## src/rtl/bus_copy_pkg.sv

```systemverilog
// Shared types and constants for the bus copy master.
// Optional read timeout is enabled by defining BUS_COPY_TIMEOUT_EN.
package bus_copy_pkg;

    typedef enum logic [2:0] {
        IDLE,
        RD_REQ,
        RD_WAIT,
        WR_REQ,
        DONE
    } state_e;

    localparam logic [31:0] WORD_BYTES = 32'd4;
    localparam logic [3:0]  FULL_BE    = 4'hf;
    localparam logic [31:0] ADDR_MASK  = 32'hffff_fffc;

endpackage

```

## src/rtl/bus_copy_timer.sv

```systemverilog
// Loadable down-counter used to bound the wait for a read response.
// Only instantiated when BUS_COPY_TIMEOUT_EN is defined.
module bus_copy_timer #(
    parameter int W = 8
) (
    input  logic         clk_i,
    input  logic         rst_ni,
    input  logic         load_i,
    input  logic [W-1:0] load_val_i,
    input  logic         en_i,
    output logic         expire_o
);

    logic [W-1:0] cnt_q;
    logic [W-1:0] cnt_d;

    always_comb begin
        cnt_d = cnt_q;
        if (load_i) begin
            cnt_d = load_val_i;
        end else if (en_i && (cnt_q != '0)) begin
            cnt_d = cnt_q - W'(1);
        end
    end

    always_ff @(posedge clk_i or negedge rst_ni) begin
        if (!rst_ni) begin
            cnt_q <= '0;
        end else begin
            cnt_q <= cnt_d;
        end
    end

    // Fires in the last enabled cycle so the FSM leaves on the count'th cycle.
    assign expire_o = en_i && (cnt_q == W'(1));

endmodule

```

## src/rtl/bus_copy_master.sv

```systemverilog
// Block copy initiator: one read, then its write, one transaction at a time.
// Define BUS_COPY_TIMEOUT_EN to abort a read that never gets a response.
module bus_copy_master
    import bus_copy_pkg::*;
#(
    parameter int LEN_W   = 16,
    parameter int TIMEOUT = 255
) (
    input  logic             clk_i,
    input  logic             rst_ni,
    input  logic             start_i,
    input  logic [31:0]      src_addr_bi,
    input  logic [31:0]      dst_addr_bi,
    input  logic [LEN_W-1:0] len_bi,
    output logic             busy_o,
    output logic             done_o,
    output logic             err_o,
    output logic             bus_req_o,
    output logic             bus_we_o,
    output logic [31:0]      bus_addr_bo,
    output logic [3:0]       bus_be_bo,
    output logic [31:0]      bus_wdata_bo,
    input  logic             bus_ack_i,
    input  logic             bus_resp_i,
    input  logic [31:0]      bus_rdata_bi
);

    state_e             state_q, state_d;
    logic [31:0]        src_q, src_d;
    logic [31:0]        dst_q, dst_d;
    logic [31:0]        data_q, data_d;
    logic [LEN_W-1:0]   cnt_q, cnt_d;
    logic               err_q, err_d;
    logic               tmr_expire;

`ifdef BUS_COPY_TIMEOUT_EN
    localparam int TMR_W =
        ($clog2(TIMEOUT + 1) > 8) ? $clog2(TIMEOUT + 1) : 8;

    logic tmr_load;

    // Reloaded on every RD_REQ->RD_WAIT handoff.
    assign tmr_load = (state_q == RD_REQ) && bus_ack_i;

    bus_copy_timer #(
        .W (TMR_W)
    ) u_timer (
        .clk_i      (clk_i),
        .rst_ni     (rst_ni),
        .load_i     (tmr_load),
        .load_val_i (TMR_W'(TIMEOUT)),
        .en_i       (state_q == RD_WAIT),
        .expire_o   (tmr_expire)
    );
`else
    assign tmr_expire = 1'b0;
`endif

    always_ff @(posedge clk_i or negedge rst_ni) begin
        if (!rst_ni) begin
            state_q <= IDLE;
            src_q   <= '0;
            dst_q   <= '0;
            data_q  <= '0;
            cnt_q   <= '0;
            err_q   <= 1'b0;
        end else begin
            state_q <= state_d;
            src_q   <= src_d;
            dst_q   <= dst_d;
            data_q  <= data_d;
            cnt_q   <= cnt_d;
            err_q   <= err_d;
        end
    end

    always_comb begin
        state_d = state_q;
        src_d   = src_q;
        dst_d   = dst_q;
        data_d  = data_q;
        cnt_d   = cnt_q;
        err_d   = err_q;
        unique case (state_q)
            IDLE: begin
                if (start_i) begin
                    src_d   = src_addr_bi & ADDR_MASK;
                    dst_d   = dst_addr_bi & ADDR_MASK;
                    cnt_d   = len_bi;
                    err_d   = 1'b0;
                    state_d = (len_bi == '0) ? DONE : RD_REQ;
                end
            end
            RD_REQ: begin
                if (bus_ack_i) begin
                    state_d = RD_WAIT;
                end
            end
            RD_WAIT: begin
                if (bus_resp_i) begin
                    data_d  = bus_rdata_bi;
                    state_d = WR_REQ;
                end else if (tmr_expire) begin
                    err_d   = 1'b1;
                    state_d = DONE;
                end
            end
            WR_REQ: begin
                if (bus_ack_i) begin
                    src_d   = src_q + WORD_BYTES;
                    dst_d   = dst_q + WORD_BYTES;
                    cnt_d   = cnt_q - LEN_W'(1);
                    state_d = (cnt_q == LEN_W'(1)) ? DONE : RD_REQ;
                end
            end
            DONE: begin
                state_d = IDLE;
            end
            default: begin
                state_d = IDLE;
            end
        endcase
    end

    always_comb begin
        busy_o       = (state_q != IDLE);
        done_o       = (state_q == DONE);
        err_o        = err_q;
        bus_req_o    = 1'b0;
        bus_we_o     = 1'b0;
        bus_addr_bo  = '0;
        bus_be_bo    = '0;
        bus_wdata_bo = '0;
        unique case (state_q)
            RD_REQ: begin
                bus_req_o   = 1'b1;
                bus_addr_bo = src_q;
                bus_be_bo   = FULL_BE;
            end
            WR_REQ: begin
                bus_req_o    = 1'b1;
                bus_we_o     = 1'b1;
                bus_addr_bo  = dst_q;
                bus_be_bo    = FULL_BE;
                bus_wdata_bo = data_q;
            end
            default: begin
                bus_req_o = 1'b0;
            end
        endcase
    end

endmodule
```

## config.mk

```make
export PLATFORM = asap7
export DESIGN_NAME = bus_copy_master
export DESIGN_NICKNAME = d
export VERILOG_FILES = /design/src/rtl/bus_copy_pkg.sv /design/src/rtl/bus_copy_timer.sv /design/src/rtl/bus_copy_master.sv
export SDC_FILE = /design/constraint.sdc
export NUM_CORES = 1
export LEC_CHECK = 0
export ABC_AREA = 1
export BUFFER_PORTS_ARGS = -buffer_cell BUFx3_ASAP7_75t_R
export CORE_MARGIN = 1
export CORE_UTILIZATION = 62
export CORNER = TC
export DETAILED_ROUTE_END_ITERATION = 16
export PLACE_DENSITY = 0.95
export RECOVER_POWER = 100
export SETUP_SLACK_MARGIN = 2.0
export SYNTH_ARGS = -nofsm -noshare
export SYNTH_HDL_FRONTEND = slang
export SYNTH_SLANG_ARGS = --single-unit
export TNS_END_PERCENT = 50
```

## constraint.sdc

```tcl
# times in ps, capacitances in fF
create_clock -name clk_i -period 500 [get_ports clk_i]
set_clock_uncertainty 20 [all_clocks]
set_input_delay 25 -clock clk_i [delete_from_list [all_inputs] [get_ports clk_i]]
set_output_delay 25 -clock clk_i [all_outputs]
set_load 1 [all_outputs]
```

### Word-level counts from Yosys, hierarchy flattened

Cells that the tools add are included.

* register bits after elaboration: 115
* input bits: 117
* output and inout port bits: 73
* word-level logic and storage cells: 46

* $add $sub $neg: 3
* equal/unequal tests: 9
* multiplexer cells: 21
* reduce and logical (&&, ||, !) cells: 8

Operators by type and width (number)
* $pmux W32 S2: 3
* $mux W32: 5
* $add A32 B3 Y32 const B: 2
* $mux W16: 2
* $pmux W16 S2: 1
* $mux W3: 6
* $eq A16 B1 Y1 const B: 1
* $logic_not A16 Y1: 1
* $sub A16 B1 Y16 const B: 1
* $pmux W3 S4: 1
* $ne A2 B2 Y1 const B: 4
* $eq A3 B2 Y1 const B: 2
* $mux W4: 1
* $reduce_and A4 Y1: 1
* $eq A3 B1 Y1 const B: 1
* $eq A3 B3 Y1 const B: 1
* $logic_not A3 Y1: 1
* $reduce_and A3 Y1: 1
* $reduce_bool A3 Y1: 1
* $mux W1: 2
* $reduce_and A2 Y1: 1
* $reduce_bool A2 Y1: 1
* $reduce_or A2 Y1: 1

### Depth between registers and ports, before layout

Gate-level depths: netlist (run 1).

* depth after elaboration: 4
* depth in mapped cells: 10
* gate-level depth less buffers: 8

### Worst setup path before layout (run 1)

Ideal clock, no wire load.

* path kind: register to register
* from: reg state_q[1]
* to: reg src_q[14]
* setup time: 22.5 ps
* arrival time: 265.5 ps
* data required time: 457.5 ps
* path slack: 192.0 ps
* stages on the path, launching flop included: 9
* path buffers: 2
* period minus slack after synthesis: 308.0 ps
* path through: DFFASRHQNx1 INVx2 AND3x4 AO21x2 NAND2x2 BUFx6f BUFx4f OR3x1 NAND2x1

* word-level cells in the longest chain between the ends: 3
* elaborated cells between the ends (all ways): 7
* classes of those cells: 3 x eq/ne; 1 x mux; 3 x reduce/logical

Ends and longest elaborated chain
* start: declaration: line bus_copy_master.sv:28 `state_e state_q, state_d;`
* start signal: assignment: line bus_copy_master.sv:68 `state_q <= state_d;`
* $eq A3 B2 Y1 or $logic_not A3 Y1 (tied branches): line bus_copy_master.sv:84 `unique case (state_q)`
* $ne A2 B2 Y1 (no source line) or $reduce_bool A2 Y1 (tied branches)
* $reduce_and A3 Y1 (no source line)
* end signal: assignment: line bus_copy_master.sv:69 `src_q <= src_d;`
* end: declaration: line bus_copy_master.sv:29 `logic [31:0] src_q, src_d;`

Parallel ways exist; a longest one is shown, timed or not.
A chain may end at the register's enable or synchronous reset.

### Worst setup path in the final report (run 1)

* from: reg state_q[0]
* to: reg dst_q[18]

* word-level cells in the longest chain between the ends: 3
* elaborated cells between the ends (all ways): 7
* classes of those cells: 3 x eq/ne; 1 x mux; 3 x reduce/logical

Ends and longest elaborated chain
* $eq A3 B2 Y1 or $logic_not A3 Y1 (tied branches): line bus_copy_master.sv:84
* $ne A2 B2 Y1 (no source line) or $reduce_bool A2 Y1 (tied branches)
* $reduce_and A3 Y1 (no source line)
* end signal: assignment: line bus_copy_master.sv:70 `dst_q <= dst_d;`
* end: declaration: line bus_copy_master.sv:30 `logic [31:0] dst_q, dst_d;`

Parallel ways exist; a longest one is shown, timed or not.

==> key figures, run 1 <==
Timing
  – Final Hold Slack: -0.697 ps
  – Max Freq: ~2.0 GHz
  – Hold Fails Final Rpt: 3
  – Minimum clock period: about 490 ps
  – RSZ-0062 raised after global routing: false
  – TNS Setup: 0 ps
  – Setup violators final: 0
  – Max Slew Vio Count: 0
  – Worst-margin pin slew: 308 ps
  – Final setup margin: 10.5 ps
  – Period utilization: a little over nine tenths
  – Slew margin rel.: 3.63%

Setup path
  – Worst r2r src: state_q[0]
  – WS Path Type: reg -> reg
  – Worst-path maximum fanout: slightly above 90
  – Crit path arrival time: approximately 520 ps
  – Reg2reg end: dst_q[18]
  – CP endpoint kind: flop
  – Cells on worst reg2reg path: 8
  – Startpoint class of the critical path: flop
  – Critical Path End: dst_q[18]
  – Worst EP required: around 530 ps
  – R2R setup slack: ~11 ps
  – Critical Path Start: state_q[0]

Yosys
  – Cell area after synthesis: 131 sq um
  – Mapped Cells: 1074
  – Synth cell types: 34
  – Yosys warning count: 1
  – Seq cells post-synth: 111
  – Mapped Avg Cell Area: 0.122 sq um
  – Seq/Total Area, Yosys: 32.2%
  – Asr flop ratio synth: between 90% and 100%
  – Ys flop type: DFFASRHQNx1

Pwr
  – Sw power: 1.16 mW
  – Pleak: around 130 nW
  – Sw Share: around half
  – Clock network fraction of total power: 6.4%
  – Share of power burned in registers: 27.3%
  – Maximum VDD drop: between 6 and 7 mV
  – Cell Int Power: between 1 and 1.5 mW
  – PwrDens: between 10000 and 15000 mW/mm^2
  – Logic pwr share: about two thirds

Route
  – WL final: 4060 um
  – Via count: 12800
  – M4 WL: 686 um
  – Post-DRT Antenna Nets: 0
  – DR vias/cell: 7.17
  – Pre-Repair DR Iteration Count: 4
  – M3 routed WL: 2140 um
  – Wire length per cell: 2.28 um
  – Drt drc: 0
  – M2 Routed Length: about 1100 um
  – Initial DRC Count: 300

Place
  – DP HPWL: 2300 um
  – Post-Place Cells: roughly 1400
  – Place WS: 69.2 ps
  – Post-DP Area: about 150 sq um
  – Routability cong.: 0.597
  – Port Buf Inserts: between 150 and 200

Min path
  – Min-delay worst type: in -> reg

CTS
  – Root buf cell: BUFx4
  – Max clock buf depth: 2
  – Reg clk slew, reported paths: between 30 and 40 ps
  – TritonCTS clock tree: built
  – CTS buffer count: 9
  – Num Clock Sinks: 111
  – H-tree depth: 3
  – Clk Latency, worst-skew pair: ~75 ps

Layout
  – Post-route insts no fill: 1781
  – Design area: roughly 180 sq um
  – Commonest non-fill, non-tap cell in the layout: BUFx2
  – Layout Area Growth over Synthesis: 35.7%
  – # diodes: 0
  – Fin nets: 1787
  – Most frequent cells in the layout: 381 x BUFx2, 170 x NOR2x1, 166 x NAND2x1
  – Share of cells above drive strength 1: 41.1%

GRT
  – M3 usage: 36.3%
  – Grt ovf: 0
  – Number of global-route vias before repair: 11600
  – M4 Use GR: 6.08%
  – Layer with the highest usage: M3
  – M2 Resource Use GR: around a third
  – First-pass GRT wire length: 5740 um
  – GR Util All Layers: 16.5%
  – Largest net degree at the start of global routing: 92

Job
  – Max-cap violations: 0

Floorplanning
  – Rows: between 50 and 60
  – Die Y: approximately 17 um
  – Initial Util: 63.2%
  – Ports: 190
  – Die Wd: 16.5 um
  – Die ar.: roughly 270 sq um
  – Core Area: 207 sq um

Run status
  – Failing checks: hold timing
  – Status: finished with violations
-- how the worst min path moves through the flow --
| stage | from | to | slack (ps) | cells after the start |
|---|---|---|---|---|
| floorplan | rst_ni | cnt_q[0] | -16 | 0 |
| global placement | len_bi[4] | cnt_q[4] | 30 | 3 |
| global route | bus_rdata_bi[6] | data_q[6] | -2 | 5 |
| CTS | src_addr_bi[9] | src_q[9] | -30 | 4 |
| detailed placement | len_bi[4] | cnt_q[4] | 30 | 3 |
| finish | bus_ack_i | state_q[2] | -0.7 | 5 |
-- synth_stat cells (all sizes together) (2+ instances only) --
library cell  count  area, sq um
AOI22            10         1.46
AOI21            77         8.98
AND3             49         4.40
NOR3              2        0.321
OAI21            86         10.0
INV              98         4.34
OR4               9        0.919
AND4              7        0.714
XOR2              6        0.962
DFFASRHQN       111         42.1
NOR2            172         15.2
OR3               5        0.437
AO21             64         5.61
OA21             52         5.31
AO22              9         1.18
BUF              67         5.58
OR2               7        0.612
AND2             54         4.72
NAND2           169         15.0
NAND3            14         2.25
-- cell families (layout without fill, tap and decap cells) --
logic type | Yosys count | after routing | synth area share (%)
buffers and inverters | 165 | 654 | 7.59
other | 2 | 114 | 0.0669
XOR/XNOR | 7 | 7 | 0.858
AND/OR/NAND/NOR | 488 | 488 | 34.0
AO/OA/AOI/OAI | 301 | 301 | 25.3
flip-flops | 111 | 111 | 32.2
-- critical path, cell delays in order, from the launching register on --
cell	delay [ps]
DFFASRHQNx1	92
INVx1	30
AND3x4	59
AO21x2	57
NAND2x2	19
BUFx6f	57
AND2x2	55
AOI21x1	13
BUFx2	20
-- power groups by stage --
| stage | registers [mW] | logic (mW) | clock network (mW) |
|---|---|---|---|
| global placement | 0.639 | 1.34 | 0 |
| floorplan | 0.601 | 1.15 | 0 |
| finish | 0.648 | 1.57 | 0.152 |
| detailed placement | 0.643 | 1.36 | 0 |
| CTS | 0.635 | 1.53 | 0.148 |
| global route | 0.653 | 1.62 | 0.156 |
-- metal layers --
| layer | share of wire (%) | vias to the layer above |
|---|---|---|
| M7 | 0 | - |
| M6 | 0 | 0 |
| M5 | 3.4 | 0 |
| M4 | 17 | 146 |
| M3 | 53 | 1366 |
| M2 | 27 | 6692 |
| M1 | - | 4562 |
-- repair_timing --
| item | CTS | global route |
|---|---|---|
| endpoints found under the setup margin | 0 | 0 |
| hold endpoints to repair | 172 | 44 |
| hold buffers | 288 | 56 |
| setup buffers | 0 | 0 |
-- layout make-up --
| type | instances | area (sq um) |
|---|---|---|
| clock buffer | 10 | 1.12 |
| clock inverter | 6 | 1.04 |
| fill | 766 | 29.6 |
| inverter | 98 | 4.37 |
| multi-input combinational | 796 | 78.7 |
| sequential | 111 | 42.1 |
| tap | 106 | 3.09 |
| tie | 114 | 4.99 |
| timing repair buffer | 540 | 42.1 |
-- state kept, by name, summed over array words and instances, names as in the netlist --
name,cells
cnt_q,16
state_q,3
data_q,32
dst_q,30
src_q,30
-- stage by stage --
stage | power [mW] | utilization [%]
finish | 2.37 | 85.7
global placement | 1.98 | 72.9
global route | 2.43 | 85.7
CTS | 2.31 | 84.1
floorplan | 1.75 | -
detailed placement | 2.01 | 72.9
(Power assumes the default switching activity.)
==> inputs of run 2 (changes only) <==
--- a/config.mk
+++ b/config.mk
@@ -7,8 +7,10 @@
 export LEC_CHECK = 0
 export ABC_AREA = 1
 export BUFFER_PORTS_ARGS = -buffer_cell BUFx3_ASAP7_75t_R
+export CELL_PAD_IN_SITES_DETAIL_PLACEMENT = 1
+export CELL_PAD_IN_SITES_GLOBAL_PLACEMENT = 2
 export CORE_MARGIN = 1
-export CORE_UTILIZATION = 62
+export CORE_UTILIZATION = 39
 export CORNER = TC
 export DETAILED_ROUTE_END_ITERATION = 16
 export PLACE_DENSITY = 0.95
==> run 2 against run 1 <==
Effect of this change:
- critical path type unchanged
- the flow finishes with violations (slew limit)
- clock-buffer cell count decreased by 1
- combinational power about the same
- first-iteration DRC count decreased by 30%
- critical path depth unchanged
==> key figures, run 2 (same netlist as run 1, synthesis figures left out) <==
Place
  – DP HPWL: 2610 um (+13%)
  – Place WS: 61.6 ps (-7.61 ps)
  – Port Buf Inserts: 182 (unchanged)
  – Routability cong.: 0.583 (-2.3%)
  – Post-Place Cells: 1446 (+1.8%)
  – Post-DP Area: 151 sq um (+0.41%)

Layout
  – Share of cells above drive strength 1: 42.6% (+1.6 points)
  – Biggest register: data_q
  – Largest regs: data_q (32), dst_q (30), src_q (30)
  – Fin nets: 1833 (+2.6%)
  – Layout Area Growth over Synthesis: 38.7%
  – Area of the multi-input gates: 78.7 sq um (about the same)
  – Fill cells: 2687 (+250%)
  – Commonest non-fill, non-tap cell in the layout: BUFx2
  – Max reg flops: 32 (unchanged)
  – # diodes: 0 (unchanged)
  – Storage cell area: 42.1 sq um (unchanged)
  – Post-route insts no fill: 1855 (+4.2%)
  – Design area: 181 sq um (+2.2%)
  – Most frequent cells in the layout: 462 x BUFx2, 170 x NOR2x1, 167 x NAND2x1
  – Final core utilization: 54.9% (-31 points)

GRT
  – Layer with the highest usage: M2
  – Largest net degree at the start of global routing: 92 (unchanged)
  – Number of global-route vias before repair: 11700 (+1.3%)
  – M4 Use GR: 3.87% (-2.2 points)
  – GR Util All Layers: 12.2% (-4.3 points)
  – M3 usage: 26.2% (-10 points)
  – First-pass GRT wire length: 6320 um (+10%)
  – Grt ovf: 0 (unchanged)
  – M2 Resource Use GR: 26.4% (-7.7 points)

Setup path
  – CP endpoint kind: flop
  – CP max stage delay: 91 ps (about the same)
  – Delay-heaviest family, CP: simple AND/OR/NAND/NOR gates
  – Worst path cell trace: INVx2, AND3x4, AO21x2, NAND2x1, BUFx6f, AND2x2, AOI21x1, BUFx2
  – Worst-path maximum fanout: 91 (unchanged)
  – Worst EP required: 538 ps (+4 ps)
  – Buffers plus inverters on the worst setup path: 3 (unchanged)
  – R2R setup slack: 20 ps (+9 ps)
  – Crit path arrival time: 519 ps (-6 ps)
  – WS Path Type: reg -> reg
  – Startpoint class of the critical path: flop
  – CP max stage cell: DFFASRHQNx1

Route
  – WL final: 4520 um (+12%)
  – Via count: 12700 (-0.87%)
  – Pre-Repair DR Iteration Count: 4 (unchanged)
  – Initial DRC Count: 211 (-30%)
  – DR vias/cell: 6.82 (-4.8%)
  – M4 WL: 479 um (-30%)
  – M3 routed WL: 2370 um (+11%)
  – Wire length per cell: 2.44 um (+7.1%)
  – M2 Routed Length: 1540 um (+41%)
  – Post-DRT Antenna Nets: 0 (unchanged)
  – Drt drc: 0 (unchanged)

Floorplanning
  – Die Wd: 20.3 um (+23%)
  – Rows: 67 (+26%)
  – Core Area: 330 sq um (+59%)
  – Ports: 190 (unchanged)
  – Die Y: 20.3 um (+23%)
  – Initial Util: 39.6% (-24 points)
  – Die ar.: 413 sq um (+51%)

CTS
  – TritonCTS clock tree: built
  – Reg clk slew, reported paths: 40 ps (about the same)
  – H-tree depth: 3 (unchanged)
  – Clk Latency, worst-skew pair: 77 ps (+2 ps)
  – Num Clock Sinks: 111 (unchanged)
  – Max clock buf depth: 2 (unchanged)
  – CTS buffer count: 9 (unchanged)
  – Root buf cell: BUFx4

Timing
  – Setup violators final: 0 (unchanged)
  – Final Hold Slack: 0.595 ps (+1.29 ps)
  – Hold Fails Final Rpt: 0 (-3)
  – Final setup margin: 19.7 ps (+9.11 ps)
  – RSZ-0062 raised after global routing: false
  – Slew margin rel.: -2.85% (-6.5 points)
  – Max Slew Vio Count: 24 (+24)
  – Period utilization: 96.1% (-1.8 points)
  – Max Freq: 2.08 GHz (+1.9%)
  – TNS Setup: 0 ps (unchanged)
  – Minimum clock period: 480 ps (-9.11 ps)
  – Worst-margin pin slew: 329 ps (+20.7 ps)

Run status
  – Failing checks: slew limit
  – Status: finished with violations

Pwr
  – Maximum VDD drop: 4.72 mV (-23%)
  – Total power: 2.42 mW (+1.9%)
  – PwrDens: 13300 mW/mm^2 (-0.34%)
  – Pleak: 130 nW (+1.3%)

Job
  – Max-cap violations: 0 (unchanged)

Min path
  – Min-delay worst type: in -> reg
[run 2: area by class of cell]
class | instances | share of cell area (%)
Clock buffer | 9 | 0.506
Clock inverter | 7 | 0.900
Inverter | 98 | 2.43
Multi-Input combinational cell | 796 | 43.4
Sequential cell | 111 | 23.2
Tap cell | 134 | 2.15
Tie cell | 114 | 2.75
Timing Repair Buffer | 586 | 24.7
[run 2: path summary, 6_finish.rpt]
check / startpoint / endpoint / depth (start not counted)
worst max-delay path: state_q[1] / dst_q[18] / 8
worst min-delay path: src_addr_bi[18] / src_q[18] / 6
worst max register to register: state_q[1] / dst_q[18] / 8
worst min register to register: src_q[17] / src_q[17] / 1
max in group asynchronous: rst_ni / data_q[30] / 6
min in group asynchronous: rst_ni / dst_q[20] / 6
[run 2: repair_timing]
| item | 4_1_cts | 5_1_grt |
|---|---|---|
| setup endpoints to repair | 0 | 18 |
| hold buffers | 295 | 96 |
| hold endpoints to repair | 166 | 58 |
| setup buffers | 0 | 2 |
[run 2: tightest hold or removal path, stage by stage]
cell and delay (ps):
BUFx2 15, BUFx3 16, BUFx2 17, AO21x1 22, AOI21x1 12, NOR2x1 9
[run 2: metal layers]
metal	vias up	part of all wire, %
M7	-	0
M6	0	0
M5	0	3.0
M4	110	11
M3	837	52
M2	7054	34
M1	4654	-
[run 2: power by group]
part           internal (mW)  total, mW  switching [mW]
registers              0.458      0.645           0.187
logic                  0.727       1.60           0.875
clock network         0.0479      0.168           0.120
total                   1.23       2.42            1.18
